<file path="src/rtl/run_feeder.sv">
// run_feeder
// ----------
// Writer side of the merge-cell input protocol. Pre-sorted runs arrive on a
// valid/ready stream. Each run is written to one of the two lane FIFOs (A or
// B), and a zero terminator is appended after it. Successive runs alternate
// between the lanes, starting with A. A flush closes any open run. It then
// pads the lagging lane with one empty run, so that both lanes end on a
// terminator, and the block parks in DONE until reset.
//
// Handshake: a record transfers on a rising edge where i_valid & o_ready.
// o_ready depends only on state, lane and the current lane's almost-full
// flag. It never depends on i_valid. Once i_valid is raised, the source must
// hold i_data/i_last steady until the transfer.
//
// Configuration macro: RUN_FEEDER_ORDER_CHECK_EN
//   Defined: a nonzero record smaller than the previous record of the same
//   open run is still written, but it sets o_err.
//   Undefined: o_err only reports dropped zero records.
//
// Ports
//   i_clk, i_rst          clock, synchronous active-high reset
//   i_data/i_valid/i_last input record stream, o_ready back-pressure
//   i_flush               end-of-input pulse
//   i_a_full/i_b_full     lane FIFO almost-full (<=1 slot free)
//   o_a_data/o_a_wr       lane-A write port (registered)
//   o_b_data/o_b_wr       lane-B write port (registered)
//   o_runs_a/o_runs_b     terminated runs written per lane (wrapping)
//   o_done                flush complete, sticky
//   o_err                 sticky error flag
module run_feeder #(
  parameter int DATA_WIDTH = 32,
  parameter int CNT_WIDTH  = 16
) (
  input  logic                  i_clk,
  input  logic                  i_rst,
  input  logic [DATA_WIDTH-1:0] i_data,
  input  logic                  i_valid,
  input  logic                  i_last,
  output logic                  o_ready,
  input  logic                  i_flush,
  input  logic                  i_a_full,
  input  logic                  i_b_full,
  output logic [DATA_WIDTH-1:0] o_a_data,
  output logic                  o_a_wr,
  output logic [DATA_WIDTH-1:0] o_b_data,
  output logic                  o_b_wr,
  output logic [CNT_WIDTH-1:0]  o_runs_a,
  output logic [CNT_WIDTH-1:0]  o_runs_b,
  output logic                  o_done,
  output logic                  o_err
);

  typedef enum logic [1:0] {
    ST_STREAM = 2'd0,
    ST_TERM   = 2'd1,
    ST_PAD    = 2'd2,
    ST_DONE   = 2'd3
  } state_t;

  localparam logic [CNT_WIDTH-1:0] CNT_ONE = {{(CNT_WIDTH-1){1'b0}}, 1'b1};

  state_t                state_q;
  logic                  lane_q;        // 0 = lane A, 1 = lane B
  logic                  open_q;        // records accepted in the current run, no i_last yet
  logic                  flush_pend_q;
  logic [DATA_WIDTH-1:0] a_data_q, b_data_q;
  logic                  a_wr_q, b_wr_q;
  logic [CNT_WIDTH-1:0]  runs_a_q, runs_b_q;
  logic                  done_q, err_q;

`ifdef RUN_FEEDER_ORDER_CHECK_EN
  // The open run always lives on one lane, so a single tracker covers the
  // lane being written. It is invalidated at every terminator.
  logic [DATA_WIDTH-1:0] prev_q;
  logic                  prev_vld_q;
`endif

  logic lane_full;
  logic accept;
  logic flush_hit;

  assign lane_full = lane_q ? i_b_full : i_a_full;
  // i_rst gating keeps o_ready low during the reset cycle itself.
  assign o_ready   = (state_q == ST_STREAM) & ~lane_full & ~i_rst;
  assign accept    = i_valid & o_ready;
  assign flush_hit = i_flush | flush_pend_q;

  always_ff @(posedge i_clk) begin
    if (i_rst) begin
      state_q      <= ST_STREAM;
      lane_q       <= 1'b0;
      open_q       <= 1'b0;
      flush_pend_q <= 1'b0;
      a_data_q     <= '0;
      b_data_q     <= '0;
      a_wr_q       <= 1'b0;
      b_wr_q       <= 1'b0;
      runs_a_q     <= '0;
      runs_b_q     <= '0;
      done_q       <= 1'b0;
      err_q        <= 1'b0;
`ifdef RUN_FEEDER_ORDER_CHECK_EN
      prev_q       <= '0;
      prev_vld_q   <= 1'b0;
`endif
    end else begin
      a_wr_q <= 1'b0;
      b_wr_q <= 1'b0;
      case (state_q)
        ST_STREAM: begin
          if (accept) begin
            if (i_data != '0) begin
              if (lane_q) begin
                b_wr_q   <= 1'b1;
                b_data_q <= i_data;
              end else begin
                a_wr_q   <= 1'b1;
                a_data_q <= i_data;
              end
`ifdef RUN_FEEDER_ORDER_CHECK_EN
              if (prev_vld_q && (i_data < prev_q)) err_q <= 1'b1;
              prev_q     <= i_data;
              prev_vld_q <= 1'b1;
`endif
            end else begin
              // Zero is reserved as the terminator. Drop it, but keep i_last.
              err_q <= 1'b1;
            end
            if (i_last) begin
              state_q      <= ST_TERM;
              open_q       <= 1'b0;
              flush_pend_q <= flush_hit;
            end else begin
              open_q <= 1'b1;
              // A flush arriving with a record closes the run just extended.
              if (flush_hit) begin
                state_q      <= ST_TERM;
                flush_pend_q <= 1'b1;
              end
            end
          end else if (flush_hit) begin
            if (open_q) begin
              state_q      <= ST_TERM;
              flush_pend_q <= 1'b1;
            end else begin
              state_q      <= ST_PAD;
              flush_pend_q <= 1'b0;
            end
          end
        end

        ST_TERM: begin
          if (i_flush) flush_pend_q <= 1'b1;
          if (!lane_full) begin
            if (lane_q) begin
              b_wr_q   <= 1'b1;
              b_data_q <= '0;
              runs_b_q <= runs_b_q + CNT_ONE;
            end else begin
              a_wr_q   <= 1'b1;
              a_data_q <= '0;
              runs_a_q <= runs_a_q + CNT_ONE;
            end
            lane_q <= ~lane_q;
            open_q <= 1'b0;
`ifdef RUN_FEEDER_ORDER_CHECK_EN
            prev_vld_q <= 1'b0;
`endif
            if (flush_hit) begin
              state_q      <= ST_PAD;
              flush_pend_q <= 1'b0;
            end else begin
              state_q <= ST_STREAM;
            end
          end
        end

        ST_PAD: begin
          // Lanes alternate from A, so unequal counters always mean the lane
          // pointer sits on the lagging lane (B). This holds across wrap.
          if (runs_a_q != runs_b_q) begin
            if (!lane_full) begin
              if (lane_q) begin
                b_wr_q   <= 1'b1;
                b_data_q <= '0;
                runs_b_q <= runs_b_q + CNT_ONE;
              end else begin
                a_wr_q   <= 1'b1;
                a_data_q <= '0;
                runs_a_q <= runs_a_q + CNT_ONE;
              end
              state_q <= ST_DONE;
              done_q  <= 1'b1;
            end
          end else begin
            state_q <= ST_DONE;
            done_q  <= 1'b1;
          end
        end

        ST_DONE: begin
          // Parked until reset. Stream and flush inputs are ignored.
        end

        default: state_q <= ST_STREAM;
      endcase
    end
  end

  assign o_a_data = a_data_q;
  assign o_a_wr   = a_wr_q;
  assign o_b_data = b_data_q;
  assign o_b_wr   = b_wr_q;
  assign o_runs_a = runs_a_q;
  assign o_runs_b = runs_b_q;
  assign o_done   = done_q;
  assign o_err    = err_q;

endmodule

</file>
<file path="config.mk">
export PLATFORM = ihp-sg13g2
export DESIGN_NAME = run_feeder
export DESIGN_NICKNAME = d
export VERILOG_FILES = /design/src/rtl/run_feeder.sv
export SDC_FILE = /design/constraint.sdc
export NUM_CORES = 1
export LEC_CHECK = 0
export BUFFER_PORTS_ARGS = -buffer_cell sg13g2_buf_2
export CAP_MARGIN = 20
export CORE_UTILIZATION = 55
export CTS_CLUSTER_DIAMETER = 40
export CTS_CLUSTER_SIZE = 7
export DETAILED_ROUTE_END_ITERATION = 12
export PLACE_DENSITY = 0.93
export SLEW_MARGIN = 20
export SYNTH_ARGS = -nofsm -noshare
export SYNTH_HDL_FRONTEND = slang
export SYNTH_SLANG_ARGS = --single-unit
</file>
<file path="constraint.sdc">
create_clock -name i_clk -period 2.2 [get_ports i_clk]
set_input_delay 0.11 -clock i_clk [delete_from_list [all_inputs] [get_ports i_clk]]
set_output_delay 0.11 -clock i_clk [all_outputs]
set_load 0.05 [all_outputs]
</file>
Yosys cells after proc, flatten, opt, wreduce, memory -nomap -nowiden
Cells that the tools add are included.
{"block": "op_classes", "n_addsub": 2, "eq_ne": 13, "mux": 60, "bitwise_logic": 8, "reduce_logical": 14}
{"operator": "$mux W32", "count": 12}
{"operator": "$pmux W32 S3", "count": 2}
{"operator": "$mux W16", "count": 6}
{"operator": "$pmux W16 S2", "count": 2}
{"operator": "$add A16 B1 Y16 const B", "count": 2}
{"operator": "$reduce_bool A32 Y1", "count": 1}
{"operator": "$mux W1", "count": 24}
{"operator": "$mux W2", "count": 9}
{"operator": "$ne A16 B16 Y1", "count": 1}
{"operator": "$reduce_and A5 Y1", "count": 3}
{"operator": "$ne A2 B2 Y1 const B", "count": 6}
{"operator": "$ne A3 B3 Y1 const B", "count": 3}
{"operator": "$reduce_and A3 Y1", "count": 3}
{"operator": "$pmux W1 S3", "count": 2}
{"operator": "$pmux W2 S3", "count": 1}
{"operator": "$reduce_and A2 Y1", "count": 3}
{"operator": "$not A1 Y1", "count": 4}
{"operator": "$pmux W1 S2", "count": 2}
{"operator": "$reduce_bool A2 Y1", "count": 2}
{"operator": "$and A1 B1 Y1", "count": 3}
{"operator": "$reduce_bool A3 Y1", "count": 1}
{"operator": "$eq A2 B1 Y1 const B", "count": 1}
{"operator": "$eq A2 B2 Y1 const B", "count": 1}
{"operator": "$logic_not A2 Y1", "count": 1}
{"operator": "2 further kinds", "count": 2}
{"block": "totals", "ff_bits": 105, "in_bits": 39, "output_inout_bits": 101, "wordCells": 109}

Logic depth before layout (Yosys ltp)
Gate-level depths: netlist (run 1).
{"block": "depth", "word_depth": 7, "mapped_depth": 9}

Worst setup path before layout (run 1)
No wires, ideal clock.
{"block": "synth_timing", "path_kind": "register to register", "startpoint": "reg lane_q", "endpoint": "reg b_data_q[10], in the netlist o_b_data[10]", "arrival_time_ns": 1.601, "required_ns": 2.078, "path_slack_ns": 0.477, "path_stages_with_launch": 9, "path_buffers": 2, "path_cell_list": "dfrbpq_1 > mux2_1 > nor4_2 > and2_1 > buf_2 > nand2b_2 > a21oi_2 > buf_8 > mux2_1"}
{"block": "synth_between", "elab_chain_len": 7}
{"element": "start, declared", "line_no": "63", "rtl": "logic lane_q;"}
{"element": "start signal, assigned", "line_no": "164", "rtl": "lane_q <= ~lane_q;"}
{"element": "$mux W1", "line_no": "82", "rtl": "assign lane_full = lane_q ? i_b_full : i_a_full;"}
{"element": "$not A1 Y1 (no line)"}
{"element": "$and A1 B1 Y1 (2 in series)", "line_no": "84", "rtl": "assign o_ready = (state_q == ST_STREAM) & ~lane_full & ~i_rst;"}
{"element": "via o_ready", "line_no": "39", "rtl": "output logic o_ready,"}
{"element": "$and A1 B1 Y1", "line_no": "85", "rtl": "assign accept = i_valid & o_ready;"}
{"element": "$ne A2 B2 Y1 (no line)"}
{"element": "$reduce_and A5 Y1 (no line)"}
{"element": "end signal, assigned", "line_no": "115", "rtl": "b_data_q <= i_data;"}
{"element": "end, declared", "line_no": "66", "rtl": "logic [DATA_WIDTH-1:0] a_data_q, b_data_q;"}
The timed path passes the listed nets, and every way through them passes these cells. The select of a mux whose other input is x is not followed.
A chain may end at the register's enable or synchronous reset.

Worst setup path after layout (run 1)
{"block": "layout_timing", "startpoint": "reg runs_b_q[0], in the netlist o_runs_b[0]", "endpoint": "reg runs_b_q[10], in the netlist o_runs_b[10]"}
{"block": "layout_between", "elab_chain_len": 5}
{"element": "start, declared", "line_no": "68", "rtl": "logic [CNT_WIDTH-1:0] runs_a_q, runs_b_q;"}
{"element": "start signal, assigned", "line_no": "158", "rtl": "runs_b_q <= runs_b_q + CNT_ONE;"}
{"element": "start signal, assigned", "line_no": "186", "rtl": "runs_b_q <= runs_b_q + CNT_ONE;"}
{"element": "$add A16 B1 Y16", "line_no": "158, 186"}
{"element": "$mux W16", "line_no": "155, 183"}
{"element": "$mux W16", "line_no": "154", "rtl": "if (!lane_full) begin"}
{"element": "$mux W16", "line_no": "181", "rtl": "if (runs_a_q != runs_b_q) begin"}
{"element": "$pmux W16 S2", "line_no": "109", "rtl": "case (state_q)"}
Several ways; a longest one is shown, not always the timed one. The select of a mux whose other input is x is not followed.

==> results of run 1 <==
==> Yosys cell counts (all sizes together) <==
master	count
or3	14
nor2b	81
nand3	7
xor2	16
and2	34
a21o	2
nand2	16
nor4	19
nor3	18
nand2b	2
or2	4
buf	37
inv	16
or4	2
nor2	31
a21oi	24
o21ai	17
nand3b	2
nand4	4
tiehi	1
mux2	84
dfrbpq	105
==> state kept, by name (all words and copies together), names as in the netlist <==
register and flops:
flush_pend_q 1, lane_q 1, o_a_data 32, o_a_wr 1
o_b_data 32, o_b_wr 1, o_done 1, o_err 1
o_runs_a 16, o_runs_b 16, open_q 1, state_q 2
==> final timing paths <==
check / from / to / cells after the start / slack [ps]
max: o_runs_b[0] / o_runs_b[10] / 9 / 210
min: i_b_full / lane_q / 3 / 30
min reg2reg: o_err / o_err / 2 / 300
max reg2reg: o_runs_b[0] / o_runs_b[10] / 9 / 210
==> worst register-to-register path: stages, from the launching register on <==
cell      delay (ps)
dfrbpq_1         260
xor2_1           130
nor4_1           220
nand4_1          260
a21oi_2          200
buf_1            180
buf_1            190
buf_1            190
nor4_1           100
mux2_1           140
==> routing by layer <==
layer / GRT usage / share of wire / vias up
Metal2: 0.253 / 0.56 / 1978
Metal1: - / - / 2346
Metal4: 0.00220 / 0.021 / 2
Metal3: 0.143 / 0.42 / 95
Metal5: 0 / 0.00034 / -
==> area by class of cell <==
cell class / instances / share of cell area
multi-input combinational: 377 / 0.351
timing repair buffer: 186 / 0.131
clock buffer: 17 / 0.0316
inverter: 16 / 0.00703
tie: 105 / 0.0615
clock inverter: 7 / 0.00307
sequential: 105 / 0.415
==> report_power, final <==
group / internal, mW / switching, mW / total [mW]
Combinational: 0.168 / 0.274 / 0.441
Clock: 0.559 / 0.463 / 1.02
Sequential: 2.65 / 0.0267 / 2.68
Total: 3.38 / 0.763 / 4.14
==> kinds of logic after synthesis <==
kind of cell,Yosys count,synth area share
simple gates,234,0.216
flops,105,0.511
mux,84,0.152
buf+inv,53,0.0562
compound gates,43,0.0411
xor+xnor,16,0.0231
other cells,1,0.000721
==> per-stage QoR <==
stage | hold WS, ps | utilization | cells | power [mW] | instance area (sq um)
6_report | 34.1 | 0.695 | 813 | 4.14 | 12400
5_1_grt | 16.9 | 0.695 | 813 | 4.27 | 12400
4_1_cts | 23.3 | 0.695 | 813 | 4.16 | 12400
3_5_place_dp | 291 | 0.669 | 787 | 3.14 | 11900
3_3_place_gp | 284 | 0.669 | 787 | 3.13 | 11900
2_1_floorplan | 238 | - | 640 | 3.04 | 10800
==> impl_metrics.ini, run 1 <==
[critical_path]
cpMaxStageDelayCell = dfrbpq_1
worstPathRequired_ps = 2420
crit_chain = xor2_1 -> nor4_1 -> nand4_1 -> a21oi_2 -> buf_1 -> buf_1 -> buf_1 -> nor4_1 -> mux2_1
cp_top_family = simple AND/OR/NAND/NOR gates
crit_fanout = 8
critPathKind = reg -> reg
worst_path_most_repeated_cell = buf_1
worst_setup_path_start_kind = register
end_kind = register
crit_buf_inv = 3
cpPeakStageDelay_ps = 260
crit_arrival_ps = 2210

[timing]
slew_viol_final = 0
max_freq_mhz = 502
worst_pin_slew_ps = 286
fin_crit_ps = 1990
fin_crit_sh = 0.905
fin_tns_setup_ps = 0
slew_headroom = 0.886
drv_fanout = 1
finClkSkew_ps = 14.4
hold_viol = 0
fin_ws_ps = 210
rsz0062_at_grt = false
setup_viol = 0

[layout]
regArea_sq_um = 5140
final_cell_mix = 139 x buf_2, 105 x dfrbpq_1, 105 x tiehi, 81 x nor2b_1, 80 x mux2_1
nets = 847
final_common_cell = buf_2
multi_input_area_sq_um = 4350
areaGrowthSynthToFinish_pct = 23.1
diodes = 0
drive_gt1_frac = 0.205
num-fill-cells = 816

[synth]
ys_seq_elements = 105
synth_area_sq_um = 10100
seq_area_frac_synth = 0.511
synth_top_area_share = 0.511
ys_warn_count = 1
synth_top_cell_by_area = dfrbpq_1
synthDistinctLibCells = 31
postSynthAreaPerCell_sq_um = 18.8
syn_inst = 536
ys_top_cells_by_area = dfrbpq_1 51%, mux2_1 14%, nor2b_1 7.3%, and2_1 3.1%, buf_8 2.6%

[grt]
first_global_vias = 4630
grt_remaining_overflow = 0
antenna_found_initial = 0
grtUsageTotal = 0.0963
grt_max_degree = 17
grt_pass1_wl_um = 31900

[floorplanning]
core_sq_um = 17800
start_util = 0.564
dieArea_sq_um = 29000
fp-row-count = 35
die_height_um = 170
num_io_pins = 140
die_w_um = 170
num_tap_cells = 0

[detailed_routing]
wl_um = 20500
wl_metal4_um = 421
routed_via_density = 5.44
num_vias = 4421
drc = 0
wl_per_cell_um = 25.2
ant_nets = 0
metal2_length_um = 11400
drt_iter0_markers = 284
routed-wl-metal3_um = 8690
drtPass1Iterations = 4

[pwr]
powerDensity_nw_per_um2 = 334
leakage_nw = 418
vdd.ir_drop.worst_mv = 4.12

[status]
violations = max-fanout violations
status = finished with violations

[clock_network]
htree_levels = 4
post-cts-setup-buffers = 0
clock-sinks = 105
holdBufCountCts = 2
clkLatencyLatePin_ps = 340
cts_resized = 0
cts.path.max_buffers = 2
numCtsBuffers = 17
clk_pin_slew_ps = 40
clock-root-buffer = buf_4
cts_tree = done

[placed_design]
numPortBuffers = 139
dp_slack_ps = 242
gp_congestion = 0.562
dpl.hpwl_um = 16600

[flow_run]
drv_cap = 0

[min_path]
hold_path.class = in -> reg
No activity file was read; power rests on OpenSTA's default activity.
==> run 2, diff against run 1 <==
--- a/config.mk
+++ b/config.mk
@@ -7,6 +7,7 @@
 export LEC_CHECK = 0
 export BUFFER_PORTS_ARGS = -buffer_cell sg13g2_buf_2
 export CAP_MARGIN = 20
+export CORE_MARGIN = 17
 export CORE_UTILIZATION = 55
 export CTS_CLUSTER_DIAMETER = 40
 export CTS_CLUSTER_SIZE = 7
==> run 2 against run 1 <==
Effect of this change: final cell count fell by 0.25%; final area is 0.10% lower; the run still ends with max-fanout violations unresolved; via count increased by 1.4%.
==> impl_metrics.ini, run 2 (synthesis results as in run 1) <==
[status]
status = finished with violations
violations = max-fanout violations

[grt]
grt_max_degree = 17
grt_remaining_overflow = 0
grtUsageTotal = 0.0995
antenna_found_initial = 0
grt_pass1_wl_um = 32600
first_global_vias = 4706

[timing]
max_freq_mhz = 533
rsz0062_at_grt = false
finClkSkew_ps = 4.45
fin_crit_sh = 0.853
fin_crit_ps = 1880
fin_tns_setup_ps = 0
slew_viol_final = 0
slew_headroom = 0.762
hold_viol = 0
setup_viol = 0
drv_fanout = 1
worst_pin_slew_ps = 597

[pwr]
p_switching_mw = 0.767
powerDensity_nw_per_um2 = 335
power.share.sequential = 0.646
p_comb_frac = 0.107
vdd.ir_drop.worst_mv = 4.12
switching_share = 0.185
clockPowerShare = 0.247
internal_power_mw = 3.38
leakage_nw = 418

[layout]
finalNonFillerCells = 811
drive_gt1_frac = 0.207
nets = 845
areaGrowthSynthToFinish_pct = 23.0
final_cell_mix = 140 x buf_2, 105 x dfrbpq_1, 105 x tiehi, 81 x nor2b_1, 80 x mux2_1
num-fill-cells = 810
final_common_cell = buf_2
diodes = 0

[floorplanning]
num_io_pins = 140
die_height_um = 169
start_util = 0.564
dieArea_sq_um = 28700
fp-row-count = 35
core_sq_um = 17800
num_tap_cells = 0
die_w_um = 169

[clock_network]
cts_tree = done
cts_resized = 0
clk_pin_slew_ps = 40
htree_levels = 4
numCtsBuffers = 17
clock-root-buffer = buf_4
clock-sinks = 105
clkLatencyLatePin_ps = 330
cts.path.max_buffers = 2

[critical_path]
crit_fanout = 8
r2r_slack_ps = 320
worstSetupEndpoint = o_runs_a[14]
r2r_cells = 9
startpoint = o_runs_b[7]
worst_setup_path_start_kind = register
worstPathRequired_ps = 2420
end_kind = register
critPathKind = reg -> reg
crit_arrival_ps = 2090
r2r-start = o_runs_b[7]
rr_endpoint = o_runs_a[14]

[detailed_routing]
ant_nets = 0
routed-wl-metal3_um = 8590
wl_um = 20800
num_vias = 4484
routed_via_density = 5.53
drc = 0
wl_per_cell_um = 25.6
wl_metal4_um = 495
metal2_length_um = 11700
drtPass1Iterations = 4
drt_iter0_markers = 329

[min_path]
hold_path.class = in -> reg

[placed_design]
dpl.hpwl_um = 16800
numPortBuffers = 139
gp_congestion = 0.565
dp_cells = 785

[flow_run]
drv_cap = 0
[run 2: cell count changes in the layout (fill, tap and decap cells not counted)]
cell / before / now
buf_2: 139 / 140
buf_1: 45 / 42
[run 2: what timing repair did]
item                                   in CTS  in global routing
endpoints found under the hold margin       2                  0
setup buffers                               0                  0
hold buffers                                2                  0
[run 2: critical path, cell delays in order (launching register included)]
cell      delay, ps
dfrbpq_1        230
xor2_1          130
nor4_1          220
nand4_1         260
a21oi_2         160
buf_1           170
buf_1           160
buf_1           170
nor4_1          100
mux2_1          150
[run 2: worst min-delay path by stage]
stage | from | to | slack (ps) | depth (start not counted)
after global placement | flush_pend_q | flush_pend_q | 290 | 2
after detailed placement | o_err | o_err | 300 | 2
after CTS | i_b_full | lane_q | 20 | 3
after global routing | i_data[6] | o_a_data[6] | 30 | 3
final | i_b_full | lane_q | 30 | 3
after floorplan | i_flush | flush_pend_q | 240 | 2
[run 2: layout make-up]
class                           instances  area [sq um]  share of cell area
Inverter                               16          87.1             0.00703
Sequential cell                       105          5140               0.415
Tie cell                              105           762              0.0615
Multi-Input combinational cell        377          4350               0.351
Clock inverter                          7          38.1             0.00308
Timing Repair Buffer                  184          1610               0.130
Clock buffer                           17           392              0.0317
[run 2: power by group through the flow]
stage / sequential [mW] / clock (mW) / combinational (mW)
after floorplan: 2.77 / 0 / 0.272
final: 2.68 / 1.02 / 0.444
after global placement: 2.71 / 0 / 0.419
after CTS: 2.68 / 1.04 / 0.439
after detailed placement: 2.71 / 0 / 0.433
after global routing: 2.68 / 1.12 / 0.482
[run 2: per-stage QoR]
step | setup slack, ps | utilization | hold slack (ps) | power [mW] | cell area, sq um
floorplan | 477 | - | 238 | 3.04 | 10800
global placement | 399 | 0.667 | 286 | 3.12 | 11900
detailed placement | 355 | 0.668 | 302 | 3.14 | 11900
CTS | 334 | 0.694 | 18.0 | 4.16 | 12400
global route | 158 | 0.694 | 33.6 | 4.28 | 12400
finish | 324 | 0.694 | 33.2 | 4.15 | 12400
[run 2: metal layers]
metal   part of all wire  GRT usage
Metal3              0.41      0.144
Metal2              0.56      0.267
Metal5                 0          0
Metal4             0.024    0.00143
==> run 3, diff against run 2 <==
--- a/config.mk
+++ b/config.mk
@@ -7,7 +7,7 @@
 export LEC_CHECK = 0
 export BUFFER_PORTS_ARGS = -buffer_cell sg13g2_buf_2
 export CAP_MARGIN = 20
-export CORE_MARGIN = 17
+export CORE_MARGIN = 20
 export CORE_UTILIZATION = 55
 export CTS_CLUSTER_DIAMETER = 40
 export CTS_CLUSTER_SIZE = 7
==> run 3 against run 2 <==
Effect of this change: the flow still finishes with violations (max-fanout violations); sequential power about the same; setup slack got worse by 81 ps; via count decreased by 1.8%; register-to-register slack got worse by 80 ps; critical path type unchanged; critical path depth did not move; critical endpoint is now o_runs_a[8]; non-clock buffer count is 4 higher; final cell count grew 0.49%; largest power group unchanged; highest routed layer unchanged; global-route usage shrank 0.61 points; final area increased by 0.29%.
==> impl_metrics.ini, run 3 (synthesis results as in run 1) <==
[status]
status = finished with violations
violations = max-fanout violations

[critical_path]
r2r-start = o_runs_a[6]
crit_arrival_ps = 2180
critPathKind = reg -> reg
rr_endpoint = o_runs_a[8]
end_kind = register
crit_fanout = 8
worst_setup_path_start_kind = register
r2r_cells = 9
r2r_slack_ps = 240
worstPathRequired_ps = 2420

[floorplanning]
core_sq_um = 17800
start_util = 0.564
die_height_um = 175
num_io_pins = 140
num_tap_cells = 0
die_w_um = 175
fp-row-count = 35
dieArea_sq_um = 30700

[timing]
rsz0062_at_grt = false
fin_crit_sh = 0.890
fin_tns_setup_ps = 0
drv_fanout = 1
whs_ps = 48.4
fin_ws_ps = 243
setup_viol = 0
slew_viol_final = 0
fin_crit_ps = 1960
hold_viol = 0
worst_pin_slew_ps = 684
max_freq_mhz = 511
finClkSkew_ps = 4.59
slew_headroom = 0.727

[detailed_routing]
drc = 0
wl_um = 21100
metal2_length_um = 11500
routed_via_density = 5.40
routed-wl-metal3_um = 8960
drtPass1Iterations = 4
wl_per_cell_um = 25.9
ant_nets = 0
drt_iter0_markers = 290
num_vias = 4405
wl_metal4_um = 609

[pwr]
powerDensity_nw_per_um2 = 334
vdd.ir_drop.worst_mv = 3.15
leakage_nw = 416

[layout]
fin_util = 0.696
finalNonFillerCells = 815
num-fill-cells = 800
areaGrowthSynthToFinish_pct = 23.3
final_cell_mix = 139 x buf_2, 105 x dfrbpq_1, 105 x tiehi, 81 x nor2b_1, 80 x mux2_1
drive_gt1_frac = 0.205
diodes = 0
nets = 849
final_common_cell = buf_2

[flow_run]
drv_cap = 0

[placed_design]
numPortBuffers = 139
gp_congestion = 0.574
dp_slack_ps = 254
dpl.hpwl_um = 17100
dp_cells = 788

[min_path]
hold_depth = 3
hold_path.class = in -> reg
hp-start = i_b_full
min_to = lane_q

[grt]
grtUsageTotal = 0.0934
antenna_found_initial = 0
first_global_vias = 4624
grt_max_degree = 17
grt_remaining_overflow = 0
grt_pass1_wl_um = 32400

[clock_network]
holdBufCountCts = 3
post-cts-setup-buffers = 0
clock-sinks = 105
cts_resized = 0
numCtsBuffers = 17
clk_pin_slew_ps = 40
cts_tree = done
cts.path.max_buffers = 2
htree_levels = 4
clkLatencyLatePin_ps = 340
clock-root-buffer = buf_4
-- run 3: area by class of cell --
type | count | area, sq um | share of cell area
timing repair buffer | 188 | 1640 | 0.132
inverter | 16 | 87.1 | 0.00701
clock inverter | 7 | 38.1 | 0.00307
multi-input combinational | 377 | 4350 | 0.350
clock buffer | 17 | 392 | 0.0316
tie | 105 | 762 | 0.0614
sequential | 105 | 5140 | 0.414
-- run 3: per-stage QoR --
stage                     area, sq um  power, mW
after floorplan                 10800       3.04
after global placement          11900       3.13
after detailed placement        11900       3.14
after CTS                       12400       4.16
after global routing            12400       4.28
final                           12400       4.15
-- run 3: report_power, final --
| part | internal [mW] | switching, mW |
|---|---|---|
| logic | 0.169 | 0.277 |
| clock network | 0.559 | 0.462 |
| registers | 2.65 | 0.0262 |
-- run 3: how the worst max path moves through the flow --
stage,cells past startpoint,slack (ps),start,endpoint
global placement,9,400,o_runs_b[7],o_runs_a[7]
floorplan,8,480,lane_q,o_b_data[10]
finish,9,240,o_runs_a[6],o_runs_a[8]
CTS,9,230,o_runs_a[6],o_runs_a[8]
detailed placement,9,250,o_runs_a[6],o_runs_a[8]
global route,9,90,o_runs_a[6],o_runs_b[10]
-- run 3: worst max-delay path, stage by stage (launching register included) --
cell	delay (ps)
dfrbpq_1	240
xor2_1	130
nor4_1	220
nand4_1	290
a21oi_2	200
buf_1	200
buf_1	160
buf_1	170
nor3_1	90
mux2_1	140
-- run 3: metal layers --
layer,part of all wire,GRT usage
Metal2,0.55,0.243
Metal3,0.42,0.141
Metal4,0.029,0.00236
Metal5,0,0
